[src/rtl/zeroriscy_ss_pkg.sv]
// Shared types and constants for the zero-riscy system-slave arbiter.
// The master ID and the request-attribute bundle are used by the arbiter and its ID FIFO.
package zeroriscy_ss_pkg;

  localparam int NUM_MASTERS = 2;

  typedef logic mid_t;

  localparam mid_t M_CORE = 1'b0;
  localparam mid_t M_DMA  = 1'b1;

  localparam int SS_ADDR_W = 32;
  localparam int SS_DATA_W = 32;
  localparam int SS_BE_W   = SS_DATA_W / 8;

  typedef struct packed {
    logic                 we;
    logic [SS_BE_W-1:0]   be;
    logic [SS_ADDR_W-1:0] addr;
    logic [SS_DATA_W-1:0] wdata;
  } ss_attr_t;

endpackage

[src/rtl/zeroriscy_id_fifo.sv]
// In-order FIFO of master IDs for outstanding slave transactions.
// Pushes are ignored when full and pops are ignored when empty.
module zeroriscy_id_fifo
  import zeroriscy_ss_pkg::*;
#(
  parameter  int DEPTH = 2,
  localparam int AW    = (DEPTH > 1) ? $clog2(DEPTH) : 1,
  localparam int CW    = $clog2(DEPTH + 1)
) (
  input  logic          clk,
  input  logic          rst_n,
  input  logic          push_i,
  input  mid_t          wdata_i,
  input  logic          pop_i,
  output mid_t          rdata_o,
  output logic [CW-1:0] count_o,
  output logic          full_o,
  output logic          empty_o
);

  mid_t          mem_q [DEPTH];
  logic [AW-1:0] wr_q, rd_q;
  logic [CW-1:0] cnt_q;
  logic          push_ok, pop_ok;

  assign full_o  = (cnt_q == CW'(DEPTH));
  assign empty_o = (cnt_q == '0);
  assign count_o = cnt_q;
  assign rdata_o = mem_q[rd_q];

  assign push_ok = push_i & ~full_o;
  assign pop_ok  = pop_i & ~empty_o;

  always_ff @(posedge clk or negedge rst_n) begin
    if (!rst_n) begin
      wr_q  <= '0;
      rd_q  <= '0;
      cnt_q <= '0;
      for (int i = 0; i < DEPTH; i++) mem_q[i] <= M_CORE;
    end else begin
      if (push_ok) begin
        mem_q[wr_q] <= wdata_i;
        wr_q        <= (wr_q == AW'(DEPTH - 1)) ? '0 : wr_q + 1'b1;
      end
      if (pop_ok) rd_q <= (rd_q == AW'(DEPTH - 1)) ? '0 : rd_q + 1'b1;
      case ({push_ok, pop_ok})
        2'b10:   cnt_q <= cnt_q + 1'b1;
        2'b01:   cnt_q <= cnt_q - 1'b1;
        default: cnt_q <= cnt_q;
      endcase
    end
  end

endmodule

[src/rtl/zeroriscy_ss_arbiter.sv]
// Round-robin two-master arbiter for the core2axi slave port, with lock-until-grant
// and an ID FIFO steering in-order responses back to the issuing master.
module zeroriscy_ss_arbiter
  import zeroriscy_ss_pkg::*;
#(
  parameter int ADDR_W = SS_ADDR_W,
  parameter int DATA_W = SS_DATA_W,
  parameter int DEPTH  = 2
) (
  input  logic                                     clk,
  input  logic                                     rst_n,
  input  logic [NUM_MASTERS-1:0]                   m_req,
  input  logic [NUM_MASTERS-1:0]                   m_we,
  input  logic [NUM_MASTERS-1:0][DATA_W/8-1:0]     m_be,
  input  logic [NUM_MASTERS-1:0][ADDR_W-1:0]       m_addr,
  input  logic [NUM_MASTERS-1:0][DATA_W-1:0]       m_wdata,
  output logic [NUM_MASTERS-1:0]                   m_gnt,
  output logic [NUM_MASTERS-1:0]                   m_rvalid,
  output logic [DATA_W-1:0]                        m_rdata,
  output logic [NUM_MASTERS-1:0]                   m_err,
  output logic                                     s_req,
  output logic                                     s_we,
  output logic [DATA_W/8-1:0]                      s_be,
  output logic [ADDR_W-1:0]                        s_addr,
  output logic [DATA_W-1:0]                        s_wdata,
  input  logic                                     s_gnt,
  input  logic                                     s_rvalid,
  input  logic [DATA_W-1:0]                        s_rdata,
  input  logic                                     s_err,
  output logic                                     proto_err
);

  localparam int CW = $clog2(DEPTH + 1);

  ss_attr_t      attr [NUM_MASTERS];
  ss_attr_t      sel_attr;
  mid_t          sel, head;
  mid_t          rr_q, rr_d, lock_id_q, lock_id_d;
  logic          lock_q, lock_d, proto_q, proto_d;
  logic          issue, hs, resp_ok;
  logic [CW-1:0] fifo_cnt;
  logic          fifo_full, fifo_empty;

  for (genvar i = 0; i < NUM_MASTERS; i++) begin : g_m
    assign attr[i] = '{we: m_we[i], be: m_be[i], addr: m_addr[i], wdata: m_wdata[i]};
    assign m_gnt[i]    = hs & (sel == mid_t'(i));
    assign m_rvalid[i] = resp_ok & (head == mid_t'(i));
    assign m_err[i]    = resp_ok & s_err & (head == mid_t'(i));
  end

  // A held lock wins over round-robin so a stalled request is never preempted.
  always_comb begin
    sel = M_CORE;
    if (lock_q)              sel = lock_id_q;
    else if (&m_req)         sel = rr_q;
    else if (m_req[M_DMA])   sel = M_DMA;
  end

  assign sel_attr = attr[sel];

  // Outputs are gated by rst_n so they read zero while reset is held.
  assign issue   = rst_n & (|m_req) & ~fifo_full;
  assign hs      = issue & s_gnt;
  assign resp_ok = rst_n & s_rvalid & (fifo_cnt != '0);

  assign s_req     = issue;
  assign s_we      = issue & sel_attr.we;
  assign s_be      = issue ? sel_attr.be    : '0;
  assign s_addr    = issue ? sel_attr.addr  : '0;
  assign s_wdata   = issue ? sel_attr.wdata : '0;
  assign m_rdata   = rst_n ? s_rdata : '0;
  assign proto_err = proto_q;

  always_comb begin
    rr_d      = hs ? ~sel : rr_q;
    lock_d    = issue & ~s_gnt;
    lock_id_d = lock_d ? sel : lock_id_q;
    proto_d   = proto_q | (s_rvalid & fifo_empty);
  end

  always_ff @(posedge clk or negedge rst_n) begin
    if (!rst_n) begin
      rr_q      <= M_CORE;
      lock_q    <= 1'b0;
      lock_id_q <= M_CORE;
      proto_q   <= 1'b0;
    end else begin
      rr_q      <= rr_d;
      lock_q    <= lock_d;
      lock_id_q <= lock_id_d;
      proto_q   <= proto_d;
    end
  end

  zeroriscy_id_fifo #(.DEPTH(DEPTH)) u_id_fifo (
    .clk     (clk),
    .rst_n   (rst_n),
    .push_i  (hs),
    .wdata_i (sel),
    .pop_i   (resp_ok),
    .rdata_o (head),
    .count_o (fifo_cnt),
    .full_o  (fifo_full),
    .empty_o (fifo_empty)
  );

endmodule
[config.mk]
export PLATFORM = asap7
export DESIGN_NAME = zeroriscy_ss_arbiter
export DESIGN_NICKNAME = d
export VERILOG_FILES = /design/src/rtl/zeroriscy_ss_pkg.sv /design/src/rtl/zeroriscy_id_fifo.sv /design/src/rtl/zeroriscy_ss_arbiter.sv
export SDC_FILE = /design/constraint.sdc
export NUM_CORES = 1
export LEC_CHECK = 0
export BUFFER_PORTS_ARGS = -buffer_cell BUFx4_ASAP7_75t_R
export CORE_ASPECT_RATIO = 0.9
export CORE_UTILIZATION = 39
export CORNER = WC
export DETAILED_ROUTE_END_ITERATION = 8
export PLACE_DENSITY = 0.84
export SLEW_MARGIN = 20
export SYNTH_ARGS = -nofsm -noshare
export SYNTH_HDL_FRONTEND = slang
export SYNTH_HIERARCHICAL = 1
export SYNTH_MINIMUM_KEEP_SIZE = 0
export SYNTH_SLANG_ARGS = --single-unit
export TNS_END_PERCENT = 50
[constraint.sdc]
# times in ps, capacitances in fF
create_clock -name clk -period 650 [get_ports clk]
set_input_delay 97.5 -clock clk [delete_from_list [all_inputs] [get_ports clk]]
set_output_delay 97.5 -clock clk [all_outputs]
set_load 2 [all_outputs]
==> results of run 1 <==
-- per-layer routing --
| layer | GRT usage [%] | up-vias | wire, um |
|---|---|---|---|
| M1 | - | 1668 | - |
| M5 | 7.80 | 2 | 168 |
| M7 | 0 | - | 0 |
| M6 | 0 | 0 | 0 |
| M3 | 20.7 | 399 | 543 |
| M2 | 22.4 | 1945 | 421 |
| M4 | 5.64 | 168 | 193 |
-- synth_stat cells, types with 2 or more instances --
master	instances	share of area [%]
AND3x1	142	35
BUFx2	17	3.5
INVx1	10	1.2
OA211x2	3	0.98
OA21x2	5	1.4
OR2x2	71	17
NAND2x1	5	1.2
OAI21x1	2	0.65
BUFx6f	2	0.81
AND2x2	36	8.8
BUFx12f	16	12
TIEHIx1	2	0.24
DFFASRHQNx1	10	11
AOI21x1	2	0.65
NOR2x1	2	0.49
-- kinds of logic after synthesis --
logic type             synth area share, %
other                                0.244
XOR/XNOR                             0.937
buffers and inverters                 18.5
AND/OR/NAND/NOR                       64.7
flip-flops                            10.6
AO/OA/AOI/OAI                         4.97
-- critical path, stage by stage, from the launching register on --
cell and delay [ps]:
DFFASRHQNx1 123, INVx4 26, NAND2x2 18, INVx1 20, INVx1 13, OA211x2 88
BUFx6f 62, AND3x1 37, OR2x2 35, BUFx4 41
-- layout make-up --
type                       count  area [um^2]
clock buffer                   3        0.219
timing repair buffer         295         30.1
inverter                      13        0.816
tie                           10        0.437
multi-input combinational    280         25.3
fill                         508         27.0
tap                           66         1.92
sequential                    10         3.79
-- flip-flops by register name, summed over array words and instances (netlist names) --
register and flops:
lock_id_q 1, lock_q 1, proto_err 1, rr_q 1, u_id_fifo/count_o 2, u_id_fifo/mem_q 2
u_id_fifo/rd_q 1, u_id_fifo/wr_q 1
-- through the flow --
| step | power, W | instances | hold slack [ps] | setup WS, ps | utilization (%) |
|---|---|---|---|---|---|
| after CTS | 0.000210 | 675 | 82.5 | 1.37 | 69.7 |
| after floorplan | 0.000160 | 349 | 69.3 | 127 | - |
| after global routing | 0.000219 | 677 | 81.9 | 4.85 | 69.9 |
| final | 0.000210 | 677 | 82.8 | 18.4 | 69.9 |
| after detailed placement | 0.000202 | 672 | 99.7 | 67.9 | 69.4 |
| after global placement | 0.000200 | 672 | 96.4 | 77.7 | 69.4 |
-- repair_timing --
| item | 4_1_cts | 5_1_grt |
|---|---|---|
| setup buffers | 0 | 2 |
| resized for setup | 0 | 1 |
| endpoints found under the setup margin | 0 | 53 |
-- path summary, 6_finish.rpt --
path | cells past startpoint | to | from
max in group asynchronous | 2 | rr_q | rst_n
worst min-delay path | 2 | proto_err | s_rvalid
worst max-delay path | 9 | s_wdata[10] | u_id_fifo/count_o[1]
worst min register to register | 1 | u_id_fifo/rd_q | u_id_fifo/rd_q
worst max register to register | 10 | u_id_fifo/mem_q[0] | u_id_fifo/count_o[1]
min in group asynchronous | 2 | proto_err | rst_n
-- report_power, final --
part	internal (W)	total (W)	switching, W
clock network	0.00000369	0.00000814	0.00000445
registers	0.0000216	0.0000274	0.00000580
logic	0.000100	0.000175	0.0000735
total	0.000125	0.000210	0.0000837
==> flow_metrics.env, run 1 <==
export IMPL_status="complete, no violations"
export IMPL_fmax_ghz=1.58
export IMPL_design_area_um2=62.5
export IMPL_drtPass1Iterations=3
export IMPL_drv_slew=0
export IMPL_die_h_um=11.1
export IMPL_clk_latency_ps=57
export IMPL_synth_area_um2=35.8
export IMPL_period_minus_slack_ps=632
export IMPL_track_usage_pct=11.4
export IMPL_holdCritPathClass="input pin to register"
export IMPL_vias=4182
export IMPL_drive_above_1_share_pct=69.2
export IMPL_cap_violations=0
export IMPL_dpl_cell_area_um2=62.1
export IMPL_die_area_um2=134
export IMPL_cts_buffers=3
export IMPL_synth_async_reset_ratio_pct=100
export IMPL_p_per_area_nw_per_um2=3360
export IMPL_die_width_um=12.1
export IMPL_wl_per_cell_um=1.96
export IMPL_drc=0
export IMPL_cts_sinks=10
export IMPL_cts_tree="done"
export IMPL_setup_viol=0
export IMPL_synth_top_flop_cell="DFFASRHQNx1"
export IMPL_cts_htree_levels=1
export IMPL_hpwl_um=1130
export IMPL_routabilityCongestion=0.575
export IMPL_drt_iter0_drc=91
export IMPL_root_buffer="BUFx2"
export IMPL_ys_warn_count=33
export IMPL_crit_type="register to output pin"
export IMPL_grt_pass1_wl_um=2010
export IMPL_port_buffers=285
export IMPL_syn_inst=341
export IMPL_wl_um=1330
export IMPL_p_leak_nw=1040
export IMPL_timing_final_crit_share_pct=97.2
export IMPL_maxSlewHeadroom_pct=34.4
export IMPL_area_growth_pct=74.7
export IMPL_holdBufCountCts=0
export IMPL_synth_yosys_seq_area_share_pct=10.6
export IMPL_ant_nets=0
export IMPL_clockBufferDepth=2
export IMPL_required_ps=553
export IMPL_rsz0062_at_grt="false"
export IMPL_reg2reg_slack_ps=111
export IMPL_hold_viol_final=0
export IMPL_finClkSkew_ps=3.29
export IMPL_antenna_cells=0
export IMPL_layout_common_cells="285 x BUFx4, 142 x AND3x1, 71 x OR2x2"
export IMPL_cp_end_kind="output pin"
export IMPL_cp_arrival_ps=534
export IMPL_core_rowCount=33
export IMPL_cp_start_kind="register"
export IMPL_fin_nets=790
export IMPL_worstMarginPinSlew_ps=210
export IMPL_vias_per_cell=6.18
export IMPL_grt_max_degree=74
export IMPL_cp_max_fo=42
export IMPL_peakVddDrop_mv=1.29
export IMPL_yosys_register_bits=10
export IMPL_initial_core_util_pct=40.0
export IMPL_fp_coreArea_um2=89.5
export IMPL_setup_tns_ps=0
export IMPL_yosysUniqueCellTypes=31
export IMPL_ios=286
export IMPL_grt_overflow=0
export IMPL_avgSynthCellArea_um2=0.105
export IMPL_clkTransAtPathRegs_ps=27
export IMPL_grt_pass1_vias=4097
export IMPL_layout_commonest_cell="BUFx4"
(Power assumes the default switching activity.)
==> run 2, diff against run 1 <==
--- a/config.mk
+++ b/config.mk
@@ -5,12 +5,12 @@
 export SDC_FILE = /design/constraint.sdc
 export NUM_CORES = 1
 export LEC_CHECK = 0
-export BUFFER_PORTS_ARGS = -buffer_cell BUFx4_ASAP7_75t_R
 export CORE_ASPECT_RATIO = 0.9
-export CORE_UTILIZATION = 39
+export CORE_UTILIZATION = 60
 export CORNER = WC
 export DETAILED_ROUTE_END_ITERATION = 8
-export PLACE_DENSITY = 0.84
+export DONT_BUFFER_PORTS = 1
+export PLACE_DENSITY = 0.78
 export SLEW_MARGIN = 20
 export SYNTH_ARGS = -nofsm -noshare
 export SYNTH_HDL_FRONTEND = slang
==> constraint.sdc (replaced) <==
# times in ps, capacitances in fF
create_clock -name clk -period 650 [get_ports clk]
set_input_delay 32.5 -clock clk [delete_from_list [all_inputs] [get_ports clk]]
set_output_delay 32.5 -clock clk [all_outputs]
set_load 2 [all_outputs]
==> run 2 against run 1 <==
  * Clock-buffer cell count rose by 1
  * Critical endpoint is now s_wdata[21]
  * Global-route usage is 0.51 points lower
  * Power is 27% lower
  * Via count down 29%
  * Routed wire length is 28% lower
  * Clock power grew 58%
  * Final area fell by 46%
  * Non-clock buffer count is 283 lower
==> flow_metrics.env, run 2 (synthesized netlist as in run 1, its figures left out) <==
export IMPL_antenna_cells=0
export IMPL_rsz0062_at_grt="false"
export IMPL_area_growth_pct=-6.40
export IMPL_period_minus_slack_ps=560
export IMPL_setup_tns_ps=0
export IMPL_status="complete, no violations"
export IMPL_root_buffer="BUFx2"
export IMPL_p_leak_nw=442
export IMPL_fin_nets=507
export IMPL_cp_end_kind="output pin"
export IMPL_cp_start_kind="register"
export IMPL_clkTransAtPathRegs_ps=30
export IMPL_required_ps=618
export IMPL_drc=0
export IMPL_cts_sinks=10
export IMPL_crit_chain="NAND2x2 -> INVx1 -> INVx1 -> OA211x2 -> BUFx6f -> AND3x1 -> OR2x2"
export IMPL_p_per_area_nw_per_um2=4600
export IMPL_die_width_um=10.1
export IMPL_cp_slowest_cell="DFFASRHQNx1"
export IMPL_drtPass1Iterations=2
export IMPL_grt_util_m3_pct=16.4
export IMPL_cts_htree_levels=1
export IMPL_fp_coreArea_um2=56.9
export IMPL_hold_viol_final=0
export IMPL_place_inst=368
export IMPL_m4_usage_pct=9.79
export IMPL_wl_um=954
export IMPL_port_buffers=0
export IMPL_post_cts_setup_buffers=0
export IMPL_wl_m2_um=246
export IMPL_cpPeakStageDelay_ps=142
export IMPL_fin_hold_ws_ps=4.21
export IMPL_holdCritPathClass="input pin to register"
export IMPL_cp_top_family="flip-flops"
export IMPL_power_switching_w=0.0000726
export IMPL_p_seq_share_pct=18.8
export IMPL_core_rowCount=26
export IMPL_ctsResizeCount=0
export IMPL_peakVddDrop_mv=1.28
export IMPL_die_h_um=9.33
export IMPL_final_instance_count_excl_fill=381
export IMPL_worstMarginPinSlew_ps=130
export IMPL_swShare_pct=47.1
export IMPL_p_total_w=0.000154
export IMPL_hpwl_um=790
export IMPL_combPwrFrac_pct=72.8
export IMPL_clk_latency_ps=60
export IMPL_ios=286
export IMPL_grt_pass1_vias=2742
export IMPL_track_usage_pct=10.9
export IMPL_wl_m3_um=336
export IMPL_timing_final_crit_share_pct=86.1
export IMPL_dr_wl_m4_um=230
export IMPL_cp_max_fo=74
export IMPL_die_area_um2=94.5
export IMPL_worst_path_buf_inv=3
export IMPL_finClkSkew_ps=4.13
export IMPL_grt_pass1_wl_um=1320
export IMPL_dpl_cell_area_um2=32.2
export IMPL_cts_tree="done"
export IMPL_layout_commonest_cell="AND3x1"
export IMPL_p_int_w=0.0000811
export IMPL_cts_buffers=3
export IMPL_wl_per_cell_um=2.50
export IMPL_maxSlewHeadroom_pct=59.2
export IMPL_power_share_clock_pct=8.4
export IMPL_grt_overflow=0
export IMPL_layout_common_cells="142 x AND3x1, 71 x OR2x2, 36 x AND2x2"
export IMPL_crit_type="register to output pin"
export IMPL_grt_max_degree=75
export IMPL_busiest_layer="M2"
export IMPL_routabilityCongestion=0.591
export IMPL_design_area_um2=33.5
export IMPL_cp_arrival_ps=527
export IMPL_drt_iter0_drc=120
export IMPL_cpMostUsedCell="INVx1"
export IMPL_vias_per_cell=7.81
export IMPL_setup_viol=0
export IMPL_holdBufCountCts=6
export IMPL_m2_usage_pct=19.6
export IMPL_cap_violations=0
export IMPL_ant_nets=0
export IMPL_initial_core_util_pct=62.9
export IMPL_drive_above_1_share_pct=42.9
export IMPL_vias=2976
export IMPL_fmax_ghz=1.79
export IMPL_drv_slew=0
export IMPL_clockBufferDepth=2
run 2: changes by cell type in the layout (fill, tap and decap cells not counted), sizes merged:
| cell | delta |
|---|---|
| BUF | -282 |
run 2: tightest hold or removal path, delay by kind of cell:
family | cells | cell delay, ps
buffers and inverters | 1 | 14
and+or+nand+nor | 2 | 42
run 2: through the flow:
stage / worst slack (ps) / utilization (%)
after floorplan: 127 / -
after global placement: 170 / 56.7
after detailed placement: 167 / 56.7
after CTS: 95.0 / 58.2
after global routing: 72.6 / 58.9
final: 90.5 / 58.9
run 2: power groups by stage:
stage          Clock (W)  Combinational (W)  Sequential (W)
2_1_floorplan          0           0.000131       0.0000286
3_3_place_gp           0           0.000108       0.0000293
3_5_place_dp           0           0.000109       0.0000293
4_1_cts        0.0000130           0.000110       0.0000290
5_1_grt        0.0000137           0.000117       0.0000294
6_report       0.0000129           0.000112       0.0000290
run 2: final timing paths:
| check | from | end | slack (ps) | cells past startpoint |
|---|---|---|---|---|
| min in group asynchronous | rst_n | proto_err | 21 | 3 |
| max | u_id_fifo/count_o[0] | s_wdata[21] | 90 | 7 |
| min reg2reg | u_id_fifo/rd_q | u_id_fifo/rd_q | 95 | 1 |
| min | m_req[0] | lock_q | 4 | 3 |
| max reg2reg | u_id_fifo/count_o[1] | u_id_fifo/mem_q[0] | 174 | 9 |
| max in group asynchronous | rst_n | lock_id_q | 602 | 3 |
run 2: final cells by class:
type / count / area (um^2)
inverters: 13 / 0.816
well taps: 52 / 1.52
flip-flops and latches: 10 / 3.79
fillers: 314 / 23.4
repair buffers: 12 / 1.27
tie cells: 10 / 0.437
clock buffers: 4 / 0.394
multi-input cells: 280 / 25.3
run 2: layer usage:
metal,vias to the layer above,share of wire (%)
M1,1103,-
M2,1336,26
M3,387,35
M4,150,24
M5,0,15
M6,0,0
M7,-,0
==> run 3, diff against run 2 <==
--- a/config.mk
+++ b/config.mk
@@ -5,6 +5,7 @@
 export SDC_FILE = /design/constraint.sdc
 export NUM_CORES = 1
 export LEC_CHECK = 0
+export ABC_AREA = 1
 export CORE_ASPECT_RATIO = 0.9
 export CORE_UTILIZATION = 60
 export CORNER = WC
==> run 3 against run 2 <==
  * Critical path depth decreased by 1
  * Routed wire length increased by 3.6%
  * Sequential share of layout area decreased by 1.5 points
  * Maximum frequency increased by 7.3%
  * Die area increased by 5.2%
  * Final cell count increased by 5.0%
  * Clock-buffer cell count unchanged
  * Register-to-register slack improved by 40 ps
==> flow_metrics.env, run 3 <==
export IMPL_status="complete, no violations"
export IMPL_place_inst=387
export IMPL_grt_max_degree=50
export IMPL_wl_m2_um=290
export IMPL_ctsResizeCount=0
export IMPL_rsz0062_at_grt="false"
export IMPL_rr_startpoint="u_id_fifo/count_o[0]"
export IMPL_drive_above_1_share_pct=27.5
export IMPL_final_instance_count_excl_fill=400
export IMPL_crit_start="rr_q"
export IMPL_wl_per_cell_um=2.47
export IMPL_drt_iter0_drc=105
export IMPL_grt_pass1_wl_um=1440
export IMPL_grt_util_m3_pct=18.1
export IMPL_antenna_cells=0
export IMPL_ys_warn_count=33
export IMPL_clockBufferDepth=2
export IMPL_cts_tree="done"
export IMPL_clkTransAtPathRegs_ps=33
export IMPL_wl_m3_um=376
export IMPL_busiest_layer="M2"
export IMPL_peakVddDrop_mv=1.17
export IMPL_cpMostUsedCell="NOR2x1"
export IMPL_initial_core_util_pct=62.5
export IMPL_setup_viol=0
export IMPL_cts_sinks=10
export IMPL_root_buffer="BUFx2"
export IMPL_die_h_um=9.56
export IMPL_yosysTopAreaCell="NOR2x1"
export IMPL_crit_type="register to output pin"
export IMPL_period_minus_slack_ps=522
export IMPL_p_total_w=0.000173
export IMPL_ios=286
export IMPL_required_ps=618
export IMPL_cpPeakStageDelay_ps=107
export IMPL_vias_per_cell=7.41
export IMPL_nFillCells=346
export IMPL_finClkSkew_ps=5.53
export IMPL_layout_commonest_cell="NOR2x1"
export IMPL_p_per_area_nw_per_um2=4490
export IMPL_fin_hold_ws_ps=2.57
export IMPL_cp_start_kind="register"
export IMPL_cts_buffers=3
export IMPL_fin_nets=524
export IMPL_drv_slew=0
export IMPL_ant_nets=0
export IMPL_core_rowCount=27
export IMPL_fp_coreArea_um2=61.0
export IMPL_final_util_pct=63.3
export IMPL_area_growth_pct=1.38
export IMPL_grt_pass1_vias=2995
export IMPL_synth_area_top_cells="NOR2x1 26%, OAI21x1 24%, NOR2x2 12%"
export IMPL_cts_htree_levels=1
export IMPL_synth_area_um2=38.1
export IMPL_maxSlewHeadroom_pct=40.7
export IMPL_track_usage_pct=11.2
export IMPL_m4_usage_pct=7.56
export IMPL_wl_um=988
export IMPL_vias=2964
export IMPL_worstMarginPinSlew_ps=190
export IMPL_fmax_ghz=1.92
export IMPL_grt_overflow=0
export IMPL_crit_chain="NAND2x1 -> INVx1 -> OAI21x1 -> BUFx5 -> NOR2x1 -> NOR2x1"
export IMPL_p_leak_nw=388
export IMPL_m2_usage_pct=22.2
export IMPL_synth_top_area_share_pct=25.7
export IMPL_cp_end_kind="output pin"
export IMPL_cp_slowest_cell="BUFx5"
export IMPL_hold_viol_final=0
export IMPL_cp_max_fo=26
export IMPL_drc=0
export IMPL_yosys_top_cells_count="112 x NOR2x1, 80 x OAI21x1, 36 x AND2x2"
export IMPL_routabilityCongestion=0.575
export IMPL_yosysUniqueCellTypes=26
export IMPL_min_from="s_rvalid"
export IMPL_synth_top_flop_cell="DFFASRHQNx1"
export IMPL_clk_latency_ps=59
export IMPL_hpwl_um=869
export IMPL_setup_tns_ps=0
export IMPL_holdCritPathClass="input pin to register"
export IMPL_die_width_um=10.4
export IMPL_synth_async_reset_ratio_pct=100
export IMPL_cap_violations=0
export IMPL_drtPass1Iterations=2
export IMPL_timing_final_crit_share_pct=80.2
export IMPL_layout_common_cells="112 x NOR2x1, 80 x OAI21x1, 36 x AND2x2"
export IMPL_avgSynthCellArea_um2=0.111
export IMPL_cp_arrival_ps=489
export IMPL_die_area_um2=99.4
export IMPL_port_buffers=0
export IMPL_dr_wl_m4_um=182
export IMPL_synth_yosys_seq_area_share_pct=9.95
export IMPL_yosysMostFrequentCell="NOR2x1"
export IMPL_yosys_register_bits=10
export IMPL_syn_inst=343
run 3: cell families after synthesis:
group	Yosys count	synth area share, %
other	2	0.230
buffers and inverters	45	11.9
xor gates and xnor gates	3	1.30
and+or+nand+nor	197	50.6
DFF	10	9.95
AOI/OAI and AO/OA	86	26.1
run 3: area by class of cell:
class | instances | area [um^2] | share of cell area, %
tap | 54 | 1.57 | 4.08
inverter | 19 | 0.933 | 2.42
tie | 10 | 0.437 | 1.13
clock buffer | 4 | 0.394 | 1.02
multi-input combinational | 286 | 29.7 | 76.9
timing repair buffer | 17 | 1.81 | 4.68
sequential | 10 | 3.79 | 9.81
run 3: critical path: cells and delay by family, from the launching register on:
| family | cells | cell delay (ps) |
|---|---|---|
| buf+inv | 2 | 128 |
| simple gates | 3 | 106 |
| flops | 1 | 101 |
| compound gates | 1 | 90 |
run 3: timing repair:
item | in CTS | in global routing
hold buffers | 7 | 0
hold endpoints to repair | 14 | 0
setup buffers | 0 | 0
run 3: path summary, 6_finish.rpt:
| path | end | slack [ps] | depth (start not counted) |
|---|---|---|---|
| setup / recovery | s_addr[18] | 128 | 6 |
| hold / removal | proto_err | 3 | 2 |
| setup reg to reg | lock_id_q | 214 | 9 |
| hold reg to reg | u_id_fifo/mem_q[1] | 96 | 3 |
| max in group asynchronous | u_id_fifo/count_o[1] | 560 | 4 |
| min in group asynchronous | lock_id_q | 19 | 3 |
run 3: through the flow:
step / worst slack [ps] / area, um^2
global placement: 204 / 37.2
CTS: 126 / 38.1
finish: 128 / 38.6
detailed placement: 194 / 37.2
floorplan: 246 / 38.5
global route: 106 / 38.6
run 3: layer usage:
metal  up-vias  part of all wire, %
M1        1070                    -
M2        1370                   29
M3         348                   38
M4         176                   18
M5           0                   14
M6           0                    0
M7           -                    0
run 3: where the power goes:
group / switching, W / total, W / leakage, nW / internal (W)
combinational: 0.0000884 / 0.000133 / 358 / 0.0000439
sequential: 0.00000705 / 0.0000281 / 23.5 / 0.0000211
clock: 0.00000497 / 0.0000127 / 6.13 / 0.00000770
total: 0.000100 / 0.000173 / 388 / 0.0000727
